===== src/rtl/uart_rx_pkg.sv =====
// rtl/uart_rx_pkg.sv - shared state encoding and frame constants for the UART RX controller
package uart_rx_pkg;

  localparam int DATA_WIDTH = 8;

  localparam logic PAR_EVEN = 1'b0;
  localparam logic PAR_ODD  = 1'b1;

  typedef enum logic [2:0] {
    IDLE   = 3'd0,
    START  = 3'd1,
    DATA   = 3'd2,
    PARITY = 3'd3,
    STOP   = 3'd4
  } state_t;

endpackage


===== src/rtl/uart_rx_edge_bit_counter.sv =====
// rtl/uart_rx_edge_bit_counter.sv - oversampling edge counter and bit counter with bit-end strobe
module uart_rx_edge_bit_counter #(
  parameter int PRESCALE_WIDTH = 6,
  parameter int BIT_CNT_WIDTH  = 4
) (
  input  logic                      CLK,
  input  logic                      RST,
  input  logic                      en,
  input  logic                      bit_clr,
  input  logic [PRESCALE_WIDTH-1:0] prescale,
  output logic [PRESCALE_WIDTH-1:0] edge_cnt,
  output logic [BIT_CNT_WIDTH-1:0]  bit_cnt,
  output logic                      bit_end
);

  assign bit_end = en && (edge_cnt == prescale - PRESCALE_WIDTH'(1));

  // bit_clr lets the start bit end restart data indexing at bit 0
  always_ff @(posedge CLK) begin
    if (RST || !en) begin
      edge_cnt <= '0;
      bit_cnt  <= '0;
    end else if (bit_end) begin
      edge_cnt <= '0;
      bit_cnt  <= bit_clr ? '0 : bit_cnt + BIT_CNT_WIDTH'(1);
    end else begin
      edge_cnt <= edge_cnt + PRESCALE_WIDTH'(1);
    end
  end

endmodule


===== src/rtl/uart_rx_ctrl.sv =====
// rtl/uart_rx_ctrl.sv - UART RX FSM, LSB-first deserialiser, parity and stop checks
// Optional parity support is built when UART_RX_PARITY_EN is defined.
module uart_rx_ctrl #(
  parameter int DATA_WIDTH     = uart_rx_pkg::DATA_WIDTH,
  parameter int PRESCALE_WIDTH = 6,
  parameter int BIT_CNT_WIDTH  = 4
) (
  input  logic                      CLK,
  input  logic                      RST,
  input  logic                      RX_IN,
  input  logic [PRESCALE_WIDTH-1:0] prescale,
  input  logic                      PAR_EN,
  input  logic                      PAR_TYP,
  input  logic                      sampled_bit,
  output logic                      dat_samp_en,
  output logic [PRESCALE_WIDTH-1:0] edge_cnt,
  output logic [DATA_WIDTH-1:0]     P_DATA,
  output logic                      data_valid,
  output logic                      par_err,
  output logic                      stp_err
);

  import uart_rx_pkg::*;

  localparam int IDX_W = $clog2(DATA_WIDTH);

  state_t                   state;
  state_t                   after_data;
  logic                     bit_end;
  logic [BIT_CNT_WIDTH-1:0] bit_cnt;
  logic                     par_err_q;

  uart_rx_edge_bit_counter #(
    .PRESCALE_WIDTH(PRESCALE_WIDTH),
    .BIT_CNT_WIDTH (BIT_CNT_WIDTH)
  ) u_cnt (
    .CLK     (CLK),
    .RST     (RST),
    .en      (dat_samp_en),
    .bit_clr (state == START),
    .prescale(prescale),
    .edge_cnt(edge_cnt),
    .bit_cnt (bit_cnt),
    .bit_end (bit_end)
  );

`ifdef UART_RX_PARITY_EN
  assign after_data = PAR_EN ? PARITY : STOP;
`else
  logic unused_par_cfg;
  assign unused_par_cfg = PAR_EN ^ PAR_TYP;
  assign after_data     = STOP;
`endif

  assign par_err = par_err_q;

  always_ff @(posedge CLK) begin
    data_valid <= 1'b0;
    if (RST) begin
      state       <= IDLE;
      dat_samp_en <= 1'b0;
      P_DATA      <= '0;
      par_err_q   <= 1'b0;
      stp_err     <= 1'b0;
    end else begin
      case (state)
        IDLE: begin
          if (!RX_IN) begin
            state       <= START;
            dat_samp_en <= 1'b1;
            par_err_q   <= 1'b0;
            stp_err     <= 1'b0;
          end
        end
        START: begin
          if (bit_end) begin
            if (!sampled_bit) begin
              state <= DATA;
            end else begin
              state       <= IDLE;
              dat_samp_en <= 1'b0;
            end
          end
        end
        DATA: begin
          if (bit_end) begin
            P_DATA[bit_cnt[IDX_W-1:0]] <= sampled_bit;
            if (bit_cnt == BIT_CNT_WIDTH'(DATA_WIDTH - 1)) begin
              state <= after_data;
            end
          end
        end
`ifdef UART_RX_PARITY_EN
        PARITY: begin
          if (bit_end) begin
            par_err_q <= sampled_bit ^ (^P_DATA) ^ PAR_TYP;
            state     <= STOP;
          end
        end
`endif
        STOP: begin
          // par_err_q already holds this frame's result (or 0 when no parity bit)
          if (bit_end) begin
            stp_err     <= ~sampled_bit;
            data_valid  <= sampled_bit & ~par_err_q;
            state       <= IDLE;
            dat_samp_en <= 1'b0;
          end
        end
        default: begin
          state       <= IDLE;
          dat_samp_en <= 1'b0;
        end
      endcase
    end
  end

endmodule


===== config.mk =====
export PLATFORM = asap7
export DESIGN_NAME = uart_rx_ctrl
export DESIGN_NICKNAME = d
export VERILOG_FILES = /design/src/rtl/uart_rx_pkg.sv /design/src/rtl/uart_rx_edge_bit_counter.sv /design/src/rtl/uart_rx_ctrl.sv
export SDC_FILE = /design/constraint.sdc
export NUM_CORES = 1
export LEC_CHECK = 0
export BUFFER_PORTS_ARGS = -buffer_cell BUFx2_ASAP7_75t_R
export CAP_MARGIN = 20
export CORE_UTILIZATION = 40
export CORNER = BC
export DETAILED_ROUTE_END_ITERATION = 10
export MAX_ROUTING_LAYER = M5
export PLACE_DENSITY_LB_ADDON = 0.2
export SLEW_MARGIN = 0
export SYNTH_ARGS = -nofsm -noshare
export SYNTH_HDL_FRONTEND = slang
export SYNTH_SLANG_ARGS = --single-unit

===== constraint.sdc =====
# times in ps, capacitances in fF
create_clock -name CLK -period 390 [get_ports CLK]
set_input_delay 58.5 -clock CLK [delete_from_list [all_inputs] [get_ports CLK]]
set_output_delay 58.5 -clock CLK [all_outputs]
set_load 1 [all_outputs]

==> key figures, run 1 <==
Outcome
  – Outcome: finished, final reports clean

Final layout
  – Layout area overhead: 13.1%
  – Layout cell share with drive strength beyond 1: between 30 and 40%
  – Final net count: around 200
  – Antenna Diode Count: 0
  – Design area: about 23 sq um
  – Fillers: about 270

Timing
  – Hold violation count in the final report: 0
  – Clock skew: 3.01 ps
  – RSZ-0062 raised after global routing: no
  – Worst relative slew slack: approximately three quarters
  – TNS Setup: 0 ps
  – Measured slew at the worst slew-check pin: around 78 ps
  – Slew Viols, Final: 0
  – Part of the cycle the worst path needs: 62.8%
  – Setup violators final: 0
  – Tmin final: 245 ps
  – Fmax: around 4000 MHz

Clock network
  – H-tree depth: 1
  – Clock buffer count from CTS: 3
  – Clock root buffer: BUFx2
  – CTS tree: done
  – Clock network latency to the later pin of the worst-skew pair: between 30 and 40 ps
  – Setup repair bufs after CTS: 0
  – Clock sink count: 24
  – CTS Hold Buffers Added: 0
  – Post_cts resized: 0
  – Clock buffer depth: 2
  – Clk slew on worst S/H paths: around 31 ps

Place
  – Final GP Congestion: around 0.56
  – Final HPWL DP: around 280 um
  – Cell Area, Placed: roughly 23 sq um
  – # port buffers: 26

Die
  – Rows: 26
  – Initial Util: between 40% and 50%
  – Die height: ~9 um
  – IO Pins: 30
  – DIE WIDTH: 9.20 um
  – Die ar.: between 80 and 90 sq um
  – Core ar.: between 50 and 60 sq um

Logic synthesis
  – Mapped Nets: 184
  – Number of library cell types mapped by synthesis: 28
  – Yosys warns: 1
  – Top-area cell type share of the netlist area: roughly a third
  – Cell accounting for the most synthesized area: DFFHQNx1
  – Synth Cell Area: approximately 21 sq um
  – Synthesized area per cell: about 0.12 sq um
  – Sequential share of the synthesized area: about a third
  – Cells after synthesis: 172
  – Synthesized flop and latch total: 24
  – Largest cells by area after synthesis: DFFHQNx1 34%, OA211x2 6.2%, INVx1 5.9%

Critical path
  – Startpoint Class: input pin
  – Critical Path RT: approximately 430 ps
  – CP max FO: 18
  – CP Data Arrival Time: 280 ps
  – R2r setup slk: between 150 and 200 ps
  – Crit. End Element: flip-flop
  – Setup Crit Path Kind: in -> reg

Power and ir drop
  – VDD IR max: around 1.9 mV
  – Static Leakage: approximately 0.014 uW
  – PD cells: just over 7000 nW/um^2

Drt
  – WL M3: around 180 um
  – Wire length on M2: ~160 um
  – Iteration-0 DRC Markers: 15
  – DR vias: 1576
  – Pre-antenna DRT Iters: 3
  – M4 wire len: between 20 and 30 um
  – Antenna Nets Post-Route: 0
  – WL final: between 300 and 400 um
  – Mean number of vias per cell: 6.51
  – DRC errors left: 0
  – Wire per inst: ~1.6 um

Global routing
  – Largest net degree at the start of global routing: 19
  – First-pass GRT wire length: 650 um
  – Global route overflow: 0
  – Vias in the first global route: roughly 1500
  – GRT Total Usage: 7.39%

Run
  – Max Cap Viol: 0

Worst hold path
  – Min-Delay Path Class: in -> reg
[synthesized netlist by cell type]
master    number
AND5x1         8
OR5x1          6
NAND3x1        1
OR4x1          6
BUFx6f         2
XOR2x2         6
TIELOx1        1
OA21x2         3
AND4x1         9
NAND2x1        6
AOI21x1        1
OR3x1         10
AOI211x1       1
AO21x1         7
DFFHQNx1      24
XNOR2x2        3
OR4x2          1
NOR3x1         2
OA211x2       11
AO22x1         1
OAI21x1        1
AND3x1        12
OR3x2          1
OR2x2          4
BUFx2         10
AND2x2         3
NOR2x1         4
INVx1         28
[worst max-delay path, cell delays in order]
cell,delay (ps)
BUFx2,17
OR4x2,37
XOR2x2,27
AOI211x1,24
OR3x2,50
OR5x1,36
OA211x2,27
[final cells by class]
cell class                 instances  area [sq um]  share of cell area [%]
clock buffer                       4         0.335                    1.43
tie                                1        0.0437                   0.186
multi-input combinational        107          11.5                    48.8
timing repair buffer              26          1.90                    8.07
tap                               52          1.52                    6.46
inverter                          28          1.22                    5.22
sequential                        24          7.00                    29.8
[final timing paths]
path / startpoint / end / depth (start not counted)
max: prescale[0] / P_DATA[2] / 7
min: RST / state[0] / 2
max reg2reg: u_cnt.edge_cnt[3] / P_DATA[2] / 6
min reg2reg: u_cnt.edge_cnt[0] / u_cnt.edge_cnt[0] / 1
[cell usage in the layout, fill, tap and decap left out, drive strengths merged]
cell type / n
AND3: 12
BUF: 30
NOR3: 2
NAND2: 6
OAI21: 1
AND5: 8
OR3: 11
NOR2: 4
OR2: 4
XNOR2: 3
OR5: 6
AND2: 3
XOR2: 6
NAND3: 1
OR4: 7
DFFHQN: 24
OA21: 3
TIELO: 1
AO21: 7
OA211: 11
INV: 28
AND4: 9
AOI211: 1
AO22: 1
AOI21: 1
[logic make-up (layout without fill, tap and decap cells)]
kind of cell | Yosys count | count (layout) | share of synthesized area [%]
other cells | 1 | 1 | 0.211
simple gates | 73 | 73 | 35.1
xor+xnor | 9 | 9 | 6.96
buf+inv | 40 | 58 | 10.8
compound gates | 25 | 25 | 13.2
flops | 24 | 24 | 33.7
[sequential cells by signal, summed over array words and instances (netlist names)]
register,cells
P_DATA,8
u_cnt.edge_cnt,6
u_cnt.bit_cnt,4
state,3
dat_samp_en,1
data_valid,1
stp_err,1
[per-stage QoR]
stage | hold WS [ps] | util, % | power (uW) | setup WS, ps | cells
floorplan | 46.8 | - | 119 | 140 | 172
global placement | 49.6 | 46.2 | 123 | 101 | 238
detailed placement | 50.1 | 46.2 | 123 | 101 | 238
CTS | 29.5 | 46.9 | 167 | 147 | 242
global route | 29.2 | 46.9 | 170 | 141 | 242
finish | 30.0 | 46.9 | 166 | 145 | 242
[where the power goes]
part	switching, uW	leakage (uW)	total (uW)	internal [uW]
registers	1.86	0.00395	95.8	93.9
logic	12.6	0.0102	23.9	11.2
clock network	29.5	0.000217	46.2	16.7
[per-layer routing]
layer	GRT usage, %	up-vias	part of all wire [%]
M7	-	-	0
M6	-	0	0
M5	1.34	0	2.3
M4	1.52	12	7.0
M3	11.2	85	47
M2	13.4	832	43
M1	-	647	-
(Power assumes the default switching activity.)
==> run 2: changes to the inputs <==
clock period = 200 ps   (was 390 ps; I/O delays follow)
==> run 2 against run 1 <==
  * The flow now finishes with violations (negative setup slack)
  * Combinational power grew 130%
  * Worst hold slack worse by 28 ps
  * Power is 100% higher
  * Sequential cell count is the same
  * Sequential share of layout area fell by 3.7 points
  * Clock power rose by 97%
  * Highest routed layer unchanged
  * Final area is 14% higher
  * Register-to-register slack got worse by 160 ps
  * Clock-buffer cell count unchanged
  * Global-route usage up 1.0 points
  * Routed wire length up 12%
==> key figures, run 2 (synthesized netlist as in run 1, its figures left out) <==
Timing
  – Part of the cycle the worst path needs: 105%
  – Slew Viols, Final: 0
  – Fmax: 4760 MHz
  – TNS Setup: -109 ps
  – Worst relative slew slack: 80.4%
  – Tmin final: ~210 ps
  – Measured slew at the worst slew-check pin: roughly 63 ps
  – Setup WS post-layout: -10.0 ps
  – Hold violation count in the final report: 0
  – RSZ-0062 raised after global routing: yes
  – Clock skew: ~2.9 ps
  – Min Hold Slack: between 1.5 and 2 ps
  – Setup violators final: 20

Final layout
  – Antenna Diode Count: 0
  – Most frequent cells in the layout: 30 x BUFx2, 28 x INVx1, 24 x DFFHQNx1
  – Largest regs: P_DATA: 8 flops, u_cnt.edge_cnt: 6 flops, u_cnt.bit_cnt: 4 flops
  – Layout area overhead: 29.1%
  – Most common cell after layout, fill and taps aside: BUFx2
  – Max reg flops: 8
  – End-of-flow core utilization: a little over half
  – Final net count: ~230
  – Biggest register: P_DATA
  – Layout cell share with drive strength beyond 1: a little over two fifths
  – Fillers: approximately 280

Die
  – Rows: 26
  – IO Pins: 30
  – Die height: between 9 and 10 um
  – Die ar.: 84.7 sq um
  – Initial Util: ~41%
  – DIE WIDTH: between 9 and 10 um
  – Core ar.: 50.0 sq um

Run
  – Max Cap Viol: 0

Global routing
  – Vias in the first global route: around 1600
  – GRT Total Usage: ~8.4%
  – First-pass GRT wire length: 731 um
  – Global route overflow: 0
  – Largest net degree at the start of global routing: 14

Critical path
  – Startpoint Class: flip-flop
  – Critical Path RT: 231 ps
  – Crit. End Element: flip-flop
  – Critical Path Max Stage Delay: approximately 44 ps
  – Setup Crit Path Kind: reg -> reg
  – CP max FO: 4
  – Max stage delay cell, worst path: DFFHQNx1
  – Most numerous cell on the critical path: XOR2x2
  – CP Data Arrival Time: approximately 240 ps
  – Crit-path cells: XOR2x2 -> AND4x1 -> AOI211x1 -> BUFx3 -> OR4x1 -> XOR2x2 -> OA211x2

Worst hold path
  – Min-Delay Path Class: in -> reg

Drt
  – Pre-antenna DRT Iters: 3
  – Mean number of vias per cell: roughly 6.3
  – Iteration-0 DRC Markers: 60
  – M4 wire len: 30 um
  – DR vias: 1680
  – DRC errors left: 0
  – Wire length on M2: about 170 um
  – Antenna Nets Post-Route: 0
  – WL M3: about 210 um
  – Wire per inst: approximately 1.6 um
  – WL final: 429 um

Clock network
  – Clock root buffer: BUFx2
  – CTS tree: done
  – H-tree depth: 1
  – Clock buffer depth: 2
  – Clock network latency to the later pin of the worst-skew pair: between 30 and 40 ps
  – CTS Hold Buffers Added: 0
  – Clock buffer count from CTS: 3
  – Clk slew on worst S/H paths: 31 ps
  – Clock sink count: 24

Place
  – Final HPWL DP: about 310 um
  – Setup WS pre-CTS: -30.9 ps
  – # port buffers: 26
  – Final GP Congestion: about 0.57

Power and ir drop
  – PD cells: roughly 12000 nW/um^2
  – Clock power share: 27.4%
  – Gate power share: between 10% and 20%
  – Switching share of power: between 20% and 30%
  – VDD IR max: 2.72 mV
  – Internal power: between 200 and 250 uW
  – P_sw: around 89 uW
  – Sequential share of power: between 50% and 60%
  – Static Leakage: roughly 0.018 uW

Outcome
  – Failing checks: negative setup slack
  – Outcome: complete, but fails checks
[run 2: final cells by class]
class	count	area [sq um]	area share, %
repair buffers	49	4.18	15.6
multi-input cells	108	12.5	46.6
inverters	28	1.22	4.57
clock buffers	4	0.335	1.25
tie cells	1	0.0437	0.163
flip-flops and latches	24	7.00	26.1
well taps	52	1.52	5.66
[run 2: layer usage]
| metal | vias to the layer above | GRT usage [%] | share of wire [%] |
|---|---|---|---|
| M1 | 697 | - | - |
| M2 | 873 | 14.7 | 40 |
| M3 | 92 | 12.7 | 48 |
| M4 | 18 | 1.28 | 7.0 |
| M5 | 0 | 2.78 | 4.7 |
| M6 | 0 | - | 0 |
| M7 | - | - | 0 |
[run 2: path summary, 6_finish.rpt]
path | from | endpoint | slack, ps | depth (start not counted)
worst min-delay path | RST | state[0] | 2 | 2
worst min register to register | P_DATA[5] | P_DATA[5] | 53 | 2
worst max-delay path | u_cnt.edge_cnt[5] | u_cnt.bit_cnt[3] | -10 | 7
worst max register to register | u_cnt.edge_cnt[5] | u_cnt.bit_cnt[3] | -10 | 7
[run 2: metrics by stage]
step | total power, uW | instances | instance area (sq um)
floorplan | 232 | 172 | 20.9
global placement | 246 | 258 | 25.1
detailed placement | 247 | 258 | 25.1
CTS | 333 | 266 | 26.7
global route | 341 | 266 | 26.8
finish | 332 | 266 | 26.8
[run 2: timing repair]
action | 4_1_cts | 5_1_grt
resized for setup | 11 | 2
pin swaps | 11 | 1
gates cloned | 2 | 0
setup endpoints to repair | 16 | 21
setup buffers | 2 | 0
[run 2: worst max-delay path, delay by kind of cell (launching register included)]
family	cells	cell delay, ps
and+or+nand+nor	2	48
xor gates and xnor gates	2	53
buffers and inverters	1	22
DFF	1	44
AOI/OAI and AO/OA	2	35
[run 2: power groups by stage]
stage	combinational (uW)	clock, uW	sequential, uW
floorplan	38.1	0	194
finish	54.5	91.0	187
detailed placement	53.1	0	194
CTS	54.5	91.9	187
global route	57.1	96.9	187
global placement	52.5	0	194
==> run 3: changes to the inputs <==
CORE_UTILIZATION = 50   (was 40)
SKIP_LAST_GASP = 1   (was not set)
==> run 3 against run 2 <==
  * The run still ends with negative setup slack unresolved
  * Sequential share of layout area grew 0.81 points
  * Sequential power is essentially flat
  * Clock-buffer cell count is the same
  * Worst hold slack gained 0.32 ps
  * Clock skew is essentially flat
  * Critical path depth is the same
  * Non-clock buffer count grew 1
  * Sequential cell count is the same
  * Maximum frequency grew 0.16%
  * Via count grew 1.8%
  * Critical path type unchanged
  * Largest power group unchanged
==> key figures, run 3 (synthesized netlist as in run 1, its figures left out) <==
Outcome
  – Outcome: complete, but fails checks
  – Failing checks: negative setup slack

Critical path
  – Crit-path cells: XOR2x2 -> AND2x2 -> AOI211x1 -> BUFx3 -> OR4x1 -> XOR2x2 -> OA211x2
  – Reg2reg path depth: 7
  – Critical Path RT: 230 ps
  – Most numerous cell on the critical path: XOR2x2
  – CP Data Arrival Time: about 240 ps
  – CP max FO: 4
  – Crit. End Element: flip-flop
  – R2r setup slk: -10 ps
  – Worst reg2reg path startpoint: u_cnt.edge_cnt[5]
  – Setup Crit Path Kind: reg -> reg
  – Startpoint Class: flip-flop
  – Critical Path Max Stage Delay: between 40 and 50 ps
  – CP startpoint: u_cnt.edge_cnt[5]
  – Max stage delay cell, worst path: DFFHQNx1

Final layout
  – Layout area overhead: 25.2%
  – Most common cell after layout, fill and taps aside: BUFx2
  – Largest regs: P_DATA: 8 flops, u_cnt.edge_cnt: 6 flops, u_cnt.bit_cnt: 4 flops
  – Layout cell share with drive strength beyond 1: 41.4%
  – Antenna Diode Count: 0
  – End-of-flow core utilization: 65.7%
  – Most frequent cells in the layout: 29 x BUFx2, 28 x INVx1, 24 x DFFHQNx1
  – Biggest register: P_DATA
  – Final net count: 228
  – Max reg flops: 8

Timing
  – Clock skew: 2.91 ps
  – TNS Setup: -91.2 ps
  – Measured slew at the worst slew-check pin: 64.6 ps
  – Hold violation count in the final report: 0
  – Slew Viols, Final: 0
  – Tmin final: 210 ps
  – Setup WS post-layout: -9.69 ps
  – RSZ-0062 raised after global routing: yes
  – Fmax: approximately 4800 MHz
  – Part of the cycle the worst path needs: 105%
  – Setup violators final: 17
  – Worst relative slew slack: approximately four fifths

Drt
  – WL final: about 390 um
  – DRC errors left: 0
  – Pre-antenna DRT Iters: 2
  – DR vias: between 1500 and 2000
  – Wire length on M2: 153 um
  – M4 wire len: 31 um
  – Antenna Nets Post-Route: 0
  – Mean number of vias per cell: ~6.6
  – WL M3: between 150 and 200 um
  – Wire per inst: approximately 1.5 um
  – Iteration-0 DRC Markers: 39

Global routing
  – First-pass GRT wire length: 648 um
  – GRT Total Usage: ~9.2%
  – Global route overflow: 0
  – Vias in the first global route: 1602
  – Largest net degree at the start of global routing: 14

Power and ir drop
  – PD cells: about 13000 nW/um^2
  – P_sw: between 80 and 90 uW
  – Switching share of power: 26.4%
  – Sequential share of power: a little under three fifths
  – Internal power: ~240 uW
  – Static Leakage: about 0.018 uW
  – Gate power share: roughly 17%
  – Clock power share: around 27%
  – VDD IR max: around 5 mV
  – Power Total: around 330 uW

Worst hold path
  – Worst hold stages: 2
  – Hold_sp: RST
  – Min-Delay Path Class: in -> reg

Clock network
  – CTS tree: done
  – Clock sink count: 24
  – Clk slew on worst S/H paths: ~31 ps
  – Clock buffer count from CTS: 3
  – Clock root buffer: BUFx2
  – Clock buffer depth: 2
  – H-tree depth: 1
  – Clock network latency to the later pin of the worst-skew pair: between 30 and 40 ps

Place
  – # port buffers: 26
  – Final HPWL DP: 314 um
  – Final GP Congestion: roughly 0.54

Run
  – Max Cap Viol: 0

Die
  – Die ar.: 71.3 sq um
  – DIE WIDTH: 8.44 um
  – Core ar.: about 40 sq um
  – Initial Util: 52.4%
  – Rows: 23
  – IO Pins: 30
  – Die height: about 8.4 um
run 3: worst paths after layout:
path	endpoint
max reg2reg	u_cnt.bit_cnt[3]
max	u_cnt.bit_cnt[3]
min	state[0]
min reg2reg	P_DATA[1]
run 3: layout make-up:
type                            count  area (sq um)
Tap cell                           46          1.34
Multi-Input combinational cell    108          11.8
Inverter                           28          1.22
Clock buffer                        4         0.335
Fill cell                         234          13.6
Tie cell                            1        0.0437
Timing Repair Buffer               50          4.23
Sequential cell                    24          7.00
run 3: metrics by stage:
stage | instance area [sq um] | worst slack (ps) | hold slack, ps | std cells
2_1_floorplan | 20.9 | -14.3 | 26.3 | 172
3_3_place_gp | 25.1 | -27.9 | 43.0 | 254
3_5_place_dp | 25.1 | -31.1 | 43.8 | 254
4_1_cts | 25.8 | -9.27 | 1.63 | 261
5_1_grt | 26.0 | -14.7 | 0.756 | 261
6_report | 26.0 | -9.69 | 2.11 | 261
run 3: metal layers:
layer	GRT usage, %	up-vias	part of all wire (%)
M3	14.7	105	48
M5	2.52	0	4.8
M6	-	0	0
M1	-	699	-
M2	15.1	888	39
M4	1.86	18	7.9
M7	-	-	0
run 3: critical path: cells and delay by family, from the launching register on:
kind	cells	cell delay, ps
compound gates	2	43
xor+xnor	2	53
flops	1	44
buf+inv	1	22
simple gates	2	40
run 3: power groups by stage:
stage	combinational, uW	clock [uW]	sequential [uW]
floorplan	38.1	0	194
global placement	52.2	0	194
detailed placement	53.2	0	194
CTS	54.0	90.9	186
global route	56.3	95.6	187
finish	54.5	89.6	186
run 3: what timing repair did:
item,CTS,global route
hold buffers,0,0
cloned,2,0
pin swaps,4,5
resized for setup,3,5
setup buffers,1,0
endpoints found under the setup margin,21,22
